==> config.mk <==
export PLATFORM = ihp-sg13g2
export DESIGN_NAME = pipe_stage_hs
export DESIGN_NICKNAME = d
export VERILOG_FILES = /design/src/rtl/pipe_stage_hs.sv
export SDC_FILE = /design/constraint.sdc
export NUM_CORES = 1
export LEC_CHECK = 0
export ABC_AREA = 1
export ABC_CLOCK_PERIOD_IN_PS = 3800
export BUFFER_PORTS_ARGS = -buffer_cell sg13g2_buf_4
export CELL_PAD_IN_SITES_DETAIL_PLACEMENT = 0
export CELL_PAD_IN_SITES_GLOBAL_PLACEMENT = 1
export CORE_MARGIN = 24
export CORE_UTILIZATION = 45
export CTS_CLUSTER_SIZE = 7
export DETAILED_ROUTE_END_ITERATION = 12
export PLACE_DENSITY_LB_ADDON = 0.1
export SLEW_MARGIN = 20
export SYNTH_ARGS = -nofsm -noshare
export SYNTH_HDL_FRONTEND = slang
export SYNTH_SLANG_ARGS = --single-unit
==> constraint.sdc <==
create_clock -name clk -period 3.8 [get_ports clk]
set_input_delay 0.76 -clock clk [delete_from_list [all_inputs] [get_ports clk]]
set_output_delay 0.76 -clock clk [all_outputs]
set_load 0.02 [all_outputs]
==> src/rtl/pipe_stage_hs.sv <==
// pipe_stage_hs: generic pipeline stage register with valid/ready handshake.
//
// Carries an opaque payload plus a control bundle between two pipeline stages.
// Supports back-pressure, synchronous flush with bubble insertion and an
// optional 2-entry skid buffer that makes in_ready a register output.
// Saturating stall/flush counters are provided for performance debug.
//
// Ports:
//   clk        clock, rising edge
//   rst        synchronous active-high reset (highest priority)
//   flush      kill all held entries; an entry accepted this cycle is dropped
//   in_valid   upstream entry valid
//   in_ready   stage can accept an entry this cycle
//   in_data    upstream payload
//   in_ctrl    upstream control bundle
//   out_valid  head entry valid
//   out_ready  downstream consumes the head entry this cycle
//   out_data   head payload (0 when out_valid=0)
//   out_ctrl   head control (CTRL_NOP when out_valid=0)
//   occupancy  number of held entries
//   stall_cnt  cycles with out_valid & ~out_ready, saturating
//   flush_cnt  flush cycles that discarded at least one entry, saturating
module pipe_stage_hs #(
  parameter int unsigned           DATA_W   = 160,
  parameter int unsigned           CTRL_W   = 8,
  parameter logic [CTRL_W-1:0]     CTRL_NOP = '0,
  parameter int unsigned           SKID     = 1,
  parameter int unsigned           CNT_W    = 16
) (
  input  logic              clk,
  input  logic              rst,
  input  logic              flush,
  input  logic              in_valid,
  output logic              in_ready,
  input  logic [DATA_W-1:0] in_data,
  input  logic [CTRL_W-1:0] in_ctrl,
  output logic              out_valid,
  input  logic              out_ready,
  output logic [DATA_W-1:0] out_data,
  output logic [CTRL_W-1:0] out_ctrl,
  output logic [1:0]        occupancy,
  output logic [CNT_W-1:0]  stall_cnt,
  output logic [CNT_W-1:0]  flush_cnt
);

  // Head entry M and skid entry S
  logic              mv_q, mv_d;
  logic [DATA_W-1:0] m_data_q, m_data_d;
  logic [CTRL_W-1:0] m_ctrl_q, m_ctrl_d;
  logic              sv_q, sv_d;
  logic [DATA_W-1:0] s_data_q, s_data_d;
  logic [CTRL_W-1:0] s_ctrl_q, s_ctrl_d;
  logic [1:0]        occ_q, occ_d;
  logic [CNT_W-1:0]  stall_q, stall_d;
  logic [CNT_W-1:0]  flush_q, flush_d;

  logic accept;
  logic pop;

  // With the skid buffer, in_ready depends only on sv_q, so there is no
  // combinational path from out_ready to in_ready.
  assign in_ready = (SKID != 0) ? ~sv_q : (~mv_q | out_ready);
  assign accept   = in_valid & in_ready;
  assign pop      = mv_q & out_ready;

  always_comb begin
    mv_d     = mv_q;
    m_data_d = m_data_q;
    m_ctrl_d = m_ctrl_q;
    sv_d     = sv_q;
    s_data_d = s_data_q;
    s_ctrl_d = s_ctrl_q;

    if (SKID != 0) begin
      if (pop && sv_q) begin
        // Skid entry moves to head; accept is impossible since in_ready=0
        mv_d     = 1'b1;
        m_data_d = s_data_q;
        m_ctrl_d = s_ctrl_q;
        sv_d     = 1'b0;
        s_data_d = '0;
        s_ctrl_d = CTRL_NOP;
      end else if (accept && (!mv_q || pop)) begin
        mv_d     = 1'b1;
        m_data_d = in_data;
        m_ctrl_d = in_ctrl;
      end else if (accept) begin
        // Head is stalled: park the new entry in the skid slot
        sv_d     = 1'b1;
        s_data_d = in_data;
        s_ctrl_d = in_ctrl;
      end else if (pop) begin
        mv_d     = 1'b0;
        m_data_d = '0;
        m_ctrl_d = CTRL_NOP;
      end
    end else begin
      if (accept) begin
        mv_d     = 1'b1;
        m_data_d = in_data;
        m_ctrl_d = in_ctrl;
      end else if (pop) begin
        mv_d     = 1'b0;
        m_data_d = '0;
        m_ctrl_d = CTRL_NOP;
      end
      sv_d     = 1'b0;
      s_data_d = '0;
      s_ctrl_d = CTRL_NOP;
    end

    // Flush turns everything into bubbles, including a same-cycle accept
    if (flush) begin
      mv_d     = 1'b0;
      m_data_d = '0;
      m_ctrl_d = CTRL_NOP;
      sv_d     = 1'b0;
      s_data_d = '0;
      s_ctrl_d = CTRL_NOP;
    end

    occ_d = {1'b0, mv_d} + {1'b0, sv_d};

    stall_d = stall_q;
    if (mv_q && !out_ready && (stall_q != {CNT_W{1'b1}})) begin
      stall_d = stall_q + 1'b1;
    end

    flush_d = flush_q;
    if (flush && (mv_q || sv_q) && (flush_q != {CNT_W{1'b1}})) begin
      flush_d = flush_q + 1'b1;
    end
  end

  always_ff @(posedge clk) begin
    if (rst) begin
      mv_q     <= 1'b0;
      m_data_q <= '0;
      m_ctrl_q <= CTRL_NOP;
      sv_q     <= 1'b0;
      s_data_q <= '0;
      s_ctrl_q <= CTRL_NOP;
      occ_q    <= 2'd0;
      stall_q  <= '0;
      flush_q  <= '0;
    end else begin
      mv_q     <= mv_d;
      m_data_q <= m_data_d;
      m_ctrl_q <= m_ctrl_d;
      sv_q     <= sv_d;
      s_data_q <= s_data_d;
      s_ctrl_q <= s_ctrl_d;
      occ_q    <= occ_d;
      stall_q  <= stall_d;
      flush_q  <= flush_d;
    end
  end

  assign out_valid = mv_q;
  assign out_data  = m_data_q;
  assign out_ctrl  = m_ctrl_q;
  assign occupancy = occ_q;
  assign stall_cnt = stall_q;
  assign flush_cnt = flush_q;

endmodule

==> metrics.txt, run 1 <==
Setup CP Type=input port to flop; Ports=377; WP data required=4020 ps; Post-route DRC=0; diode count=0; initial core utilization=0.459; HPWL after detailed placement=59300 um; Cell Rows=67; setup TNS=0 ps; DRT antenna net count=0; H-tree levels=3; fraction of layout cells with a size suffix above 1=0.177; Die H=306 um; CP max FO=8; Tightest Pin Transition=643 ps; routability cong.=0.578; worst rel slew slack=0.744; Initial DRC Count=681; worst clock skew=7.31 ps; area grow syn2layout=37.8%; Arr. time, crit path=approximately 2600 ps; Overall Global Routing Usage=0.0991; RSZ-0062 raised after global routing=false; initial antenna violation count=0; status=completed; Unique masters post-synth=26; period utilisation layout=0.629; Pwr Density=roughly 230 mW/mm2; MaxCap Viol Count=0; die span in x=306 um; total power=approximately 9.5 mW; CTS resizes=0; #FFs+latches synth=372; Worst-Skew Late Latency=340 ps; port bufs=376; Synth Instances=1741; CTS max path bufs=3; most used cells in the layout excluding fill and tap cells=buf_4 (376), dfrbpq_1 (372), tiehi (372); WL final=72600 um; syn avg cell area=17.3 um2; DR vias/cell=5.42; crit start category=input port; CTS tree=done; clock root buffer=buf_8; minimum clock period=~2400 ps; drt wl/cell=27.8 um; cts hold-fix bufs=0; setup repair bufs after CTS=0; path type of the worst min-delay path=flop to flop; gr ovfl total=0; Placeable Area=0.0654 mm2; clock-pin slew on the worst setup and hold paths=30 ps; Well-Tap Cells=0; largest net degree at the start of global routing=9; number of global-route vias before repair=about 15000; FILL cells=roughly 3300; Slew Viols, Final=0; total number of yosys warnings=1; vias post-DR=roughly 14000; leak pwr=~1800 nW; peak supply drop=4970 uV; DR pass1 iterations=4; nets@finish=2785; Cell Area, Synth=~0.03 mm2; Die Area=0.0939 mm2; count of final setup violators=0; clk sink count=roughly 370; global-route wire length before repair=between 100000 and 150000 um; max-fanout violation count=0; sequential-to-total area share from yosys stat=0.607; Setup crit end kind=flop; fmax=419 MHz; most common cell after layout, fill and taps aside=buf_4; CTS Buf Count=63; Final Hold Fails=0
## cell families after synthesis
| group | Yosys count | share of synthesized area |
|---|---|---|
| other cells | 1 | 0.000242 |
| flops | 372 | 0.607 |
| buf+inv | 342 | 0.0728 |
| compound gates | 697 | 0.221 |
| xor+xnor | 17 | 0.00822 |
| simple gates | 312 | 0.0914 |
## final cells by class
cell class                 instances  area [um2]  share of cell area
sequential                       372       18200               0.440
multi-input combinational       1026        9620               0.232
timing repair buffer             578        6960               0.168
clock buffer                      66        2800              0.0676
tie                              372        2700              0.0652
inverter                         199        1100              0.0265
clock inverter                     1        5.44            0.000131
## worst max-delay path, stage by stage
cell and delay (ps):
buf_4 60, nor2_1 230, inv_1 170, nor2_1 530, buf_1 300, buf_1 200
buf_1 190, o21ai_1 90, a21oi_1 70
## sequential cells by signal (all words and copies together) (netlist names)
name and count:
stall_cnt 16, out_ctrl 8, out_data 160, out_valid 1, s_ctrl_q 8, sv_q 1, flush_cnt 16, s_data_q 160
occupancy 2
## cell usage after synthesis
library cell | number | area share
nand3b_1 | 1 | 0.00042
inv_1 | 197 | 0.036
inv_2 | 1 | 0.00024
nand4_1 | 4 | 0.0015
buf_1 | 137 | 0.033
nor3_1 | 6 | 0.0018
nand2_1 | 42 | 0.010
xnor2_1 | 16 | 0.0077
nor2b_1 | 2 | 0.00060
buf_2 | 2 | 0.00060
dfrbpq_1 | 372 | 0.61
inv_8 | 1 | 0.00060
a21oi_1 | 355 | 0.11
xor2_1 | 1 | 0.00048
a22oi_1 | 169 | 0.061
nor2_2 | 9 | 0.0033
tiehi | 1 | 0.00024
and3_1 | 1 | 0.00042
buf_4 | 2 | 0.00097
nand3_1 | 28 | 0.0085
nor2_1 | 42 | 0.010
nor3_2 | 4 | 0.0022
nand2b_1 | 170 | 0.051
buf_8 | 2 | 0.0016
o21ai_1 | 173 | 0.052
nand2_2 | 3 | 0.0011
## path summary, 6_finish.rpt
path | startpoint | endpoint | slack [ps] | depth (start not counted)
min reg2reg | out_data[22] | out_data[22] | 300 | 2
max reg2reg | flush_cnt[1] | flush_cnt[1] | 1420 | 12
max | out_ready | s_data_q[11] | 1410 | 9
min | out_data[22] | out_data[22] | 300 | 2
## metal layers
metal | wire [um] | track usage | share of wire
Metal2 | 38400 | 0.236 | 0.53
Metal3 | 33300 | 0.166 | 0.46
Metal4 | 873 | 0.00104 | 0.012
Metal5 | 0 | 0 | 0
## power by group
group	internal, mW	switching, mW
clock network	2.34	1.17
registers	5.40	0.0348
logic	0.267	0.324
## metrics by stage
stage          cells  instance area (um2)  hold slack [ps]  setup slack, ps  utilization
2_1_floorplan   2112                32700              310             1950            -
3_3_place_gp    2547                38600              293             1100        0.590
3_5_place_dp    2547                38600              296             1090        0.590
4_1_cts         2614                41400              304             1420        0.633
5_1_grt         2614                41400              317             1200        0.633
6_report        2614                41400              301             1410        0.633
Power figures use the tool's default switching activity.
==> run 2: changes to the inputs <==
--- a/config.mk
+++ b/config.mk
@@ -5,13 +5,13 @@
 export SDC_FILE = /design/constraint.sdc
 export NUM_CORES = 1
 export LEC_CHECK = 0
-export ABC_AREA = 1
-export ABC_CLOCK_PERIOD_IN_PS = 3800
+export ABC_AREA = 0
+export ABC_CLOCK_PERIOD_IN_PS = 2500
 export BUFFER_PORTS_ARGS = -buffer_cell sg13g2_buf_4
 export CELL_PAD_IN_SITES_DETAIL_PLACEMENT = 0
 export CELL_PAD_IN_SITES_GLOBAL_PLACEMENT = 1
 export CORE_MARGIN = 24
-export CORE_UTILIZATION = 45
+export CORE_UTILIZATION = 44
 export CTS_CLUSTER_SIZE = 7
 export DETAILED_ROUTE_END_ITERATION = 12
 export PLACE_DENSITY_LB_ADDON = 0.1
==> constraint.sdc (replaced) <==
create_clock -name clk -period 2.5 [get_ports clk]
set_input_delay 0.5 -clock clk [delete_from_list [all_inputs] [get_ports clk]]
set_output_delay 0.5 -clock clk [all_outputs]
set_load 0.02 [all_outputs]
==> metrics.txt, run 2 <==
status=completed; HPWL after detailed placement=63100 um (+6.5%); fmax=582 MHz; DR vias/cell=5.77 (+6.5%); Clk pwr share=0.366 (-0.002); Post-Place Worst Slack=367 ps (-726 ps); setup repair bufs after CTS=0 (unchanged); initial antenna violation count=0 (unchanged); reg2reg start=sv_q; fraction of layout cells with a size suffix above 1=0.178 (+0.00115); Unique masters post-synth=31 (+19%); Setup CP Type=input port to flop; Ports=377 (unchanged); Overall Global Routing Usage=0.102 (+0.00264); minimum clock period=1720 ps; RSZ-0062 raised after global routing=false; final core occ=0.612 (-0.0211); Die H=312 um (+2.0%); setup TNS=0 ps (unchanged); R2R Setup Slk=820 ps (-600 ps); peak supply drop=18400 uV (+270%); most used cells in the layout excluding fill and tap cells=buf_4 (379), dfrbpq_1 (372), tiehi (372); Setup crit end kind=flop; Finished Cell Area=0.0421 mm2 (+1.8%); Cell Area, Synth=0.0308 mm2 (+2.4%); count leader, synth=dfrbpq_1; synth cell count leaders=dfrbpq_1 (372), nand2_1 (349), a21oi_1 (190), nor2_1 (188), nor3_1 (188); Synth Instances=1736 (-0.29%); Worst Hold Launch=s_data_q[95]; switch share=0.167 (+0.00603); MaxCap Viol Count=0 (unchanged); CTS resizes=0 (unchanged); worst rel slew slack=0.873 (+0.130); Tightest Pin Transition=317 ps (-326 ps); GRT busiest layer=Metal2; Hold EP=s_data_q[95]; clock root buffer=buf_8; Metal4 Use GR=0.00165 (+0.000607); cts hold-fix bufs=0 (unchanged); r2r worst-path depth=9 (-3); worst clock skew=7.66 ps (+0.347 ps); DR pass1 iterations=5 (+1); Final Hold Fails=0 (unchanged); nets@finish=2813 (+1.0%); FILL cells=3518 (+7.8%); CP max FO=8 (unchanged); setup ws final=780 ps (-631 ps); crit start category=input port; path type of the worst min-delay path=flop to flop; diode count=0 (unchanged); Top FF cell, synth=dfrbpq_1; DRT antenna net count=0 (unchanged); P_int=12.2 mW (+52%); CTS tree=done; sequential-to-total area share from yosys stat=0.593 (-0.0142); period utilisation layout=0.688; WP data required=2710 ps (-1310 ps); Arr. time, crit path=1930 ps (-680 ps); total power=14.6 mW (+53%); Post-DP Area=0.0393 mm2 (+1.9%); Post-route DRC=0 (unchanged); max-fanout violation count=0 (unchanged); most common cell after layout, fill and taps aside=buf_4; syn avg cell area=17.7 um2 (+2.7%); count of final setup violators=0 (unchanged); sequential power share=0.567 (-0.003); H-tree levels=3 (unchanged); initial core utilization=0.447 (-0.0127); largest net degree at the start of global routing=9 (unchanged); Die Area=0.0976 mm2 (+4.0%); top cells by area, synth=dfrbpq_1 (59%), nand2_1 (8.2%), a221oi_1 (8.1%), a21oi_1 (5.6%), nor3_1 (5.5%); #FFs+latches synth=372 (unchanged); global-route wire length before repair=116000 um (+7.3%); CTS Buf Count=63 (unchanged); port bufs=376 (unchanged); area grow syn2layout=37.0%; Initial DRC Count=886 (+30%); Synth area leader=dfrbpq_1; clock-pin slew on the worst setup and hold paths=20 ps (about the same); Well-Tap Cells=0 (unchanged); CTS max path bufs=3 (unchanged); Cell Rows=69 (+3.0%); routability cong.=0.574 (-0.78%); leak pwr=1950 nW (+9.3%); gr ovfl total=0 (unchanged); Pwr Density=347 mW/mm2 (+51%); drt wl/cell=29.1 um (+4.9%); Worst-Skew Late Latency=340 ps (about the same); Reg-to-Reg End=s_data_q[96]; WL final=76900 um (+6.1%); hold depth=2 (unchanged); Slew Viols, Final=0 (unchanged); Placeable Area=0.0689 mm2 (+5.3%); Switch Pwr=2.44 mW (+59%); number of global-route vias before repair=15800 (+4.5%); Global Route Metal2 Usage=0.255 (+0.0182); total number of yosys warnings=1 (unchanged); Metal3 Use GR=0.160 (-0.00550); combinational power share=0.067 (+0.005); vias post-DR=15300 (+7.7%); clk sink count=372 (unchanged); top-area cell type share of the netlist area=0.593 (-0.0142); die span in x=312 um (+2.0%)
[run 2: cell count changes after synthesis, sizes merged, moves of 25 or more]
cell and delta:
nand2 +304, inv -183, nor3 +183, a221oi +172, a22oi -168, nand2b -167, a21oi -165, o21ai -161
nor2 +137, buf +25
[run 2: per-stage QoR]
stage / hold WS (ps) / std cells
after global routing: 284 / 2642
after floorplan: 274 / 2107
final: 298 / 2642
after detailed placement: 291 / 2575
after CTS: 290 / 2642
after global placement: 284 / 2573
[run 2: cell type report]
type                    count  area [um2]  area share
clock buffers              66        2800      0.0664
clock inverters             1        5.44    0.000129
inverters                  16        87.1     0.00207
multi-input cells        1179       10900       0.258
flip-flops and latches    372       18200       0.432
tie cells                 372        2700      0.0641
repair buffers            636        7440       0.177
[run 2: worst max-delay path: stages]
cell	delay (ps)
buf_4	70
nor2b_1	210
buf_1	180
nand2_1	230
buf_4	170
buf_2	90
buf_1	140
buf_1	180
nand2_1	80
a21oi_1	80
[run 2: routing by layer]
layer   wire, um  part of all wire
Metal5         0                 0
Metal3     34000              0.44
Metal4      1700             0.022
Metal2     41200              0.54
[run 2: how the worst max path moves through the flow]
stage	startpoint	endpoint	slack (ps)	cells past startpoint
finish	in_valid	s_data_q[96]	780	10
global route	sv_q	s_data_q[108]	620	9
CTS	sv_q	s_data_q[96]	740	9
detailed placement	in_valid	s_data_q[96]	370	10
global placement	out_ready	s_data_q[41]	520	8
floorplan	flush	flush_cnt[10]	1170	6
[run 2: power by group through the flow]
| stage | clock, mW | combinational, mW | sequential, mW |
|---|---|---|---|
| 5_1_grt | 5.64 | 1.08 | 8.30 |
| 6_report | 5.36 | 0.981 | 8.29 |
| 4_1_cts | 5.41 | 0.978 | 8.29 |
| 3_3_place_gp | 0 | 0.967 | 8.35 |
| 2_1_floorplan | 0 | 0.409 | 8.40 |
| 3_5_place_dp | 0 | 0.973 | 8.36 |
[run 2: logic make-up after synthesis]
group / count (synthesis) / share of synthesized area
flip-flops: 372 / 0.593
AO/OA/AOI/OAI: 376 / 0.142
XOR/XNOR: 1 / 0.000472
multiplexers: 8 / 0.00472
buffers and inverters: 184 / 0.0533
other: 1 / 0.000236
AND/OR/NAND/NOR: 794 / 0.207
==> run 3: changes to the inputs <==
--- a/config.mk
+++ b/config.mk
@@ -5,8 +5,8 @@
 export SDC_FILE = /design/constraint.sdc
 export NUM_CORES = 1
 export LEC_CHECK = 0
-export ABC_AREA = 0
-export ABC_CLOCK_PERIOD_IN_PS = 2500
+export ABC_AREA = 1
+export ABC_CLOCK_PERIOD_IN_PS = 1800
 export BUFFER_PORTS_ARGS = -buffer_cell sg13g2_buf_4
 export CELL_PAD_IN_SITES_DETAIL_PLACEMENT = 0
 export CELL_PAD_IN_SITES_GLOBAL_PLACEMENT = 1
==> constraint.sdc (replaced) <==
create_clock -name clk -period 1.8 [get_ports clk]
set_input_delay 0.36 -clock clk [delete_from_list [all_inputs] [get_ports clk]]
set_output_delay 0.36 -clock clk [all_outputs]
set_load 0.02 [all_outputs]
==> metrics.txt, run 3 (synthesized netlist as in run 1, its figures left out) <==
most used cells in the layout excluding fill and tap cells=buf_4 (389), tiehi (372), dfrbpq_1 (369); crit start category=flop; Pwr Density=479 mW/mm2 (+38%); initial core utilization=0.448 (+0.000915); DR pass1 iterations=4 (-1); most used cell, CP=buf_1; port bufs=376 (unchanged); clock-pin slew on the worst setup and hold paths=30 ps (about the same); CTS tree=done; fmax=583 MHz; Post-route DRC=0 (unchanged); Die Area=0.0957 mm2 (-2.0%); peak supply drop=7710 uV (-58%); minimum clock period=1720 ps; WL final=74800 um (-2.7%); critical-path cell list=nand2_2 -> nor3_2 -> buf_1 -> buf_1 -> buf_1 -> buf_1 -> buf_1 -> buf_1 -> buf_1 -> buf_1 -> buf_1 -> buf_1 -> buf_1 -> buf_1 -> buf_1 -> nand2b_1 -> nand3_1 -> nand2_1 -> nor2_1; Placeable Area=0.0671 mm2 (-2.5%); max-fanout violation count=0 (unchanged); routability cong.=0.546 (-4.8%); die span in x=309 um (-0.99%); CTS max path bufs=3 (unchanged); Setup crit end kind=flop; area grow syn2layout=40.8%; setup TNS=0 ps (unchanged); drt wl/cell=27.7 um (-5.0%); Slew Viols, Final=0 (unchanged); initial antenna violation count=0 (unchanged); clock root buffer=buf_8; path type of the worst min-delay path=input port to flop; number of placed instances, taps included=2616 (+1.6%); WP data required=2030 ps (-680 ps); global-route wire length before repair=111000 um (-3.7%); Ports=377 (unchanged); Cell Rows=68 (-1.4%); count of final setup violators=0 (unchanged); fraction of layout cells with a size suffix above 1=0.193 (+0.0148); Critical Path Max Stage Delay=210 ps (-20 ps); most common cell after layout, fill and taps aside=buf_4; period utilisation layout=0.953; worst-case hold slack=179 ps (-119 ps); CTS Buf Count=63 (unchanged); Metal3 Use GR=0.168 (+0.00759); leak pwr=1840 nW (-5.7%); clk sink count=372 (unchanged); Final Hold Fails=0 (unchanged); CP max FO=4 (-4); DRT antenna net count=0 (unchanged); Tightest Pin Transition=324 ps (+6.17 ps); number of global-route vias before repair=15500 (-1.5%); GRT busiest layer=Metal2; nets@finish=2875 (+2.2%); Arr. time, crit path=1950 ps (+20 ps); Final Non-Filler Cells=2704 (+2.3%); Metal4 Use GR=0.00157 (-0.0000820); Global Route Metal2 Usage=0.241 (-0.0141); Initial DRC Count=693 (-22%); Overall Global Routing Usage=0.101 (-0.00105); status=completed; Worst-Skew Late Latency=350 ps (about the same); worst clock skew=11.4 ps (+3.72 ps); DR vias/cell=5.41 (-6.2%); Die H=309 um (-0.99%); gr ovfl total=0 (unchanged); vias post-DR=14600 (-4.0%); HPWL after detailed placement=60800 um (-3.7%); largest net degree at the start of global routing=9 (unchanged); worst rel slew slack=0.871 (-0.00246); slowest cell on the critical path=dfrbpq_2; cts hold-fix bufs=0 (unchanged); MaxCap Viol Count=0 (unchanged); H-tree levels=3 (unchanged); diode count=0 (unchanged); Setup CP Type=flop to flop; Well-Tap Cells=0 (unchanged)
-- run 3: changes by cell type in the layout (fill, tap and decap cells not counted), sizes merged, moves of 8 or more --
cell    delta
o21ai    +161
nand2b   +167
a21oi    +165
xnor2     +15
nor3     -183
inv      +183
nor2b     -11
a22oi    +168
mux2       -8
nand2    -304
nor2     -137
nand3     +15
a221oi   -172
buf       +32
-- run 3: metrics by stage --
step	utilization	total power, mW	area [um2]	setup slack [ps]
2_1_floorplan	-	12.2	32700	84.9
3_3_place_gp	0.585	12.8	39300	105
3_5_place_dp	0.586	12.9	39300	38.2
4_1_cts	0.627	20.3	42100	29.1
5_1_grt	0.630	20.8	42300	-70.5
6_report	0.630	20.3	42300	84.2
-- run 3: power by group --
part | internal, mW | switching [mW]
sequential | 11.4 | 0.0744
clock | 4.93 | 2.55
combinational | 0.599 | 0.698
-- run 3: final cells by class --
| cell class | count | area, um2 |
|---|---|---|
| inverter | 199 | 1100 |
| sequential | 372 | 18200 |
| timing repair buffer | 668 | 7820 |
| clock inverter | 1 | 5.44 |
| fill | 3437 | 24800 |
| multi-input combinational | 1026 | 9640 |
| tie | 372 | 2700 |
| clock buffer | 66 | 2800 |
-- run 3: metal layers --
metal   up-vias  wire length, um
Metal5        -                0
Metal4        0             1360
Metal3      200            34300
Metal2     6644            39200
Metal1     7798                -
-- run 3: path summary, 6_finish.rpt --
path	slack, ps	from	depth (start not counted)	to
setup / recovery	80	flush_cnt[1]	19	flush_cnt[3]
hold / removal	180	in_data[4]	3	s_data_q[4]
setup reg to reg	80	flush_cnt[1]	19	flush_cnt[3]
hold reg to reg	300	out_data[27]	2	out_data[27]
-- run 3: critical path, delay by kind of cell (launching register included) --
family	cells	cell delay, ps
flip-flops	1	210
AND/OR/NAND/NOR	6	460
buffers and inverters	13	940
-- run 3: repair_timing --
action	CTS	global route
gates resized for setup	0	7
setup buffers	0	21
endpoints found under the setup margin	0	27
hold endpoints to repair	0	0
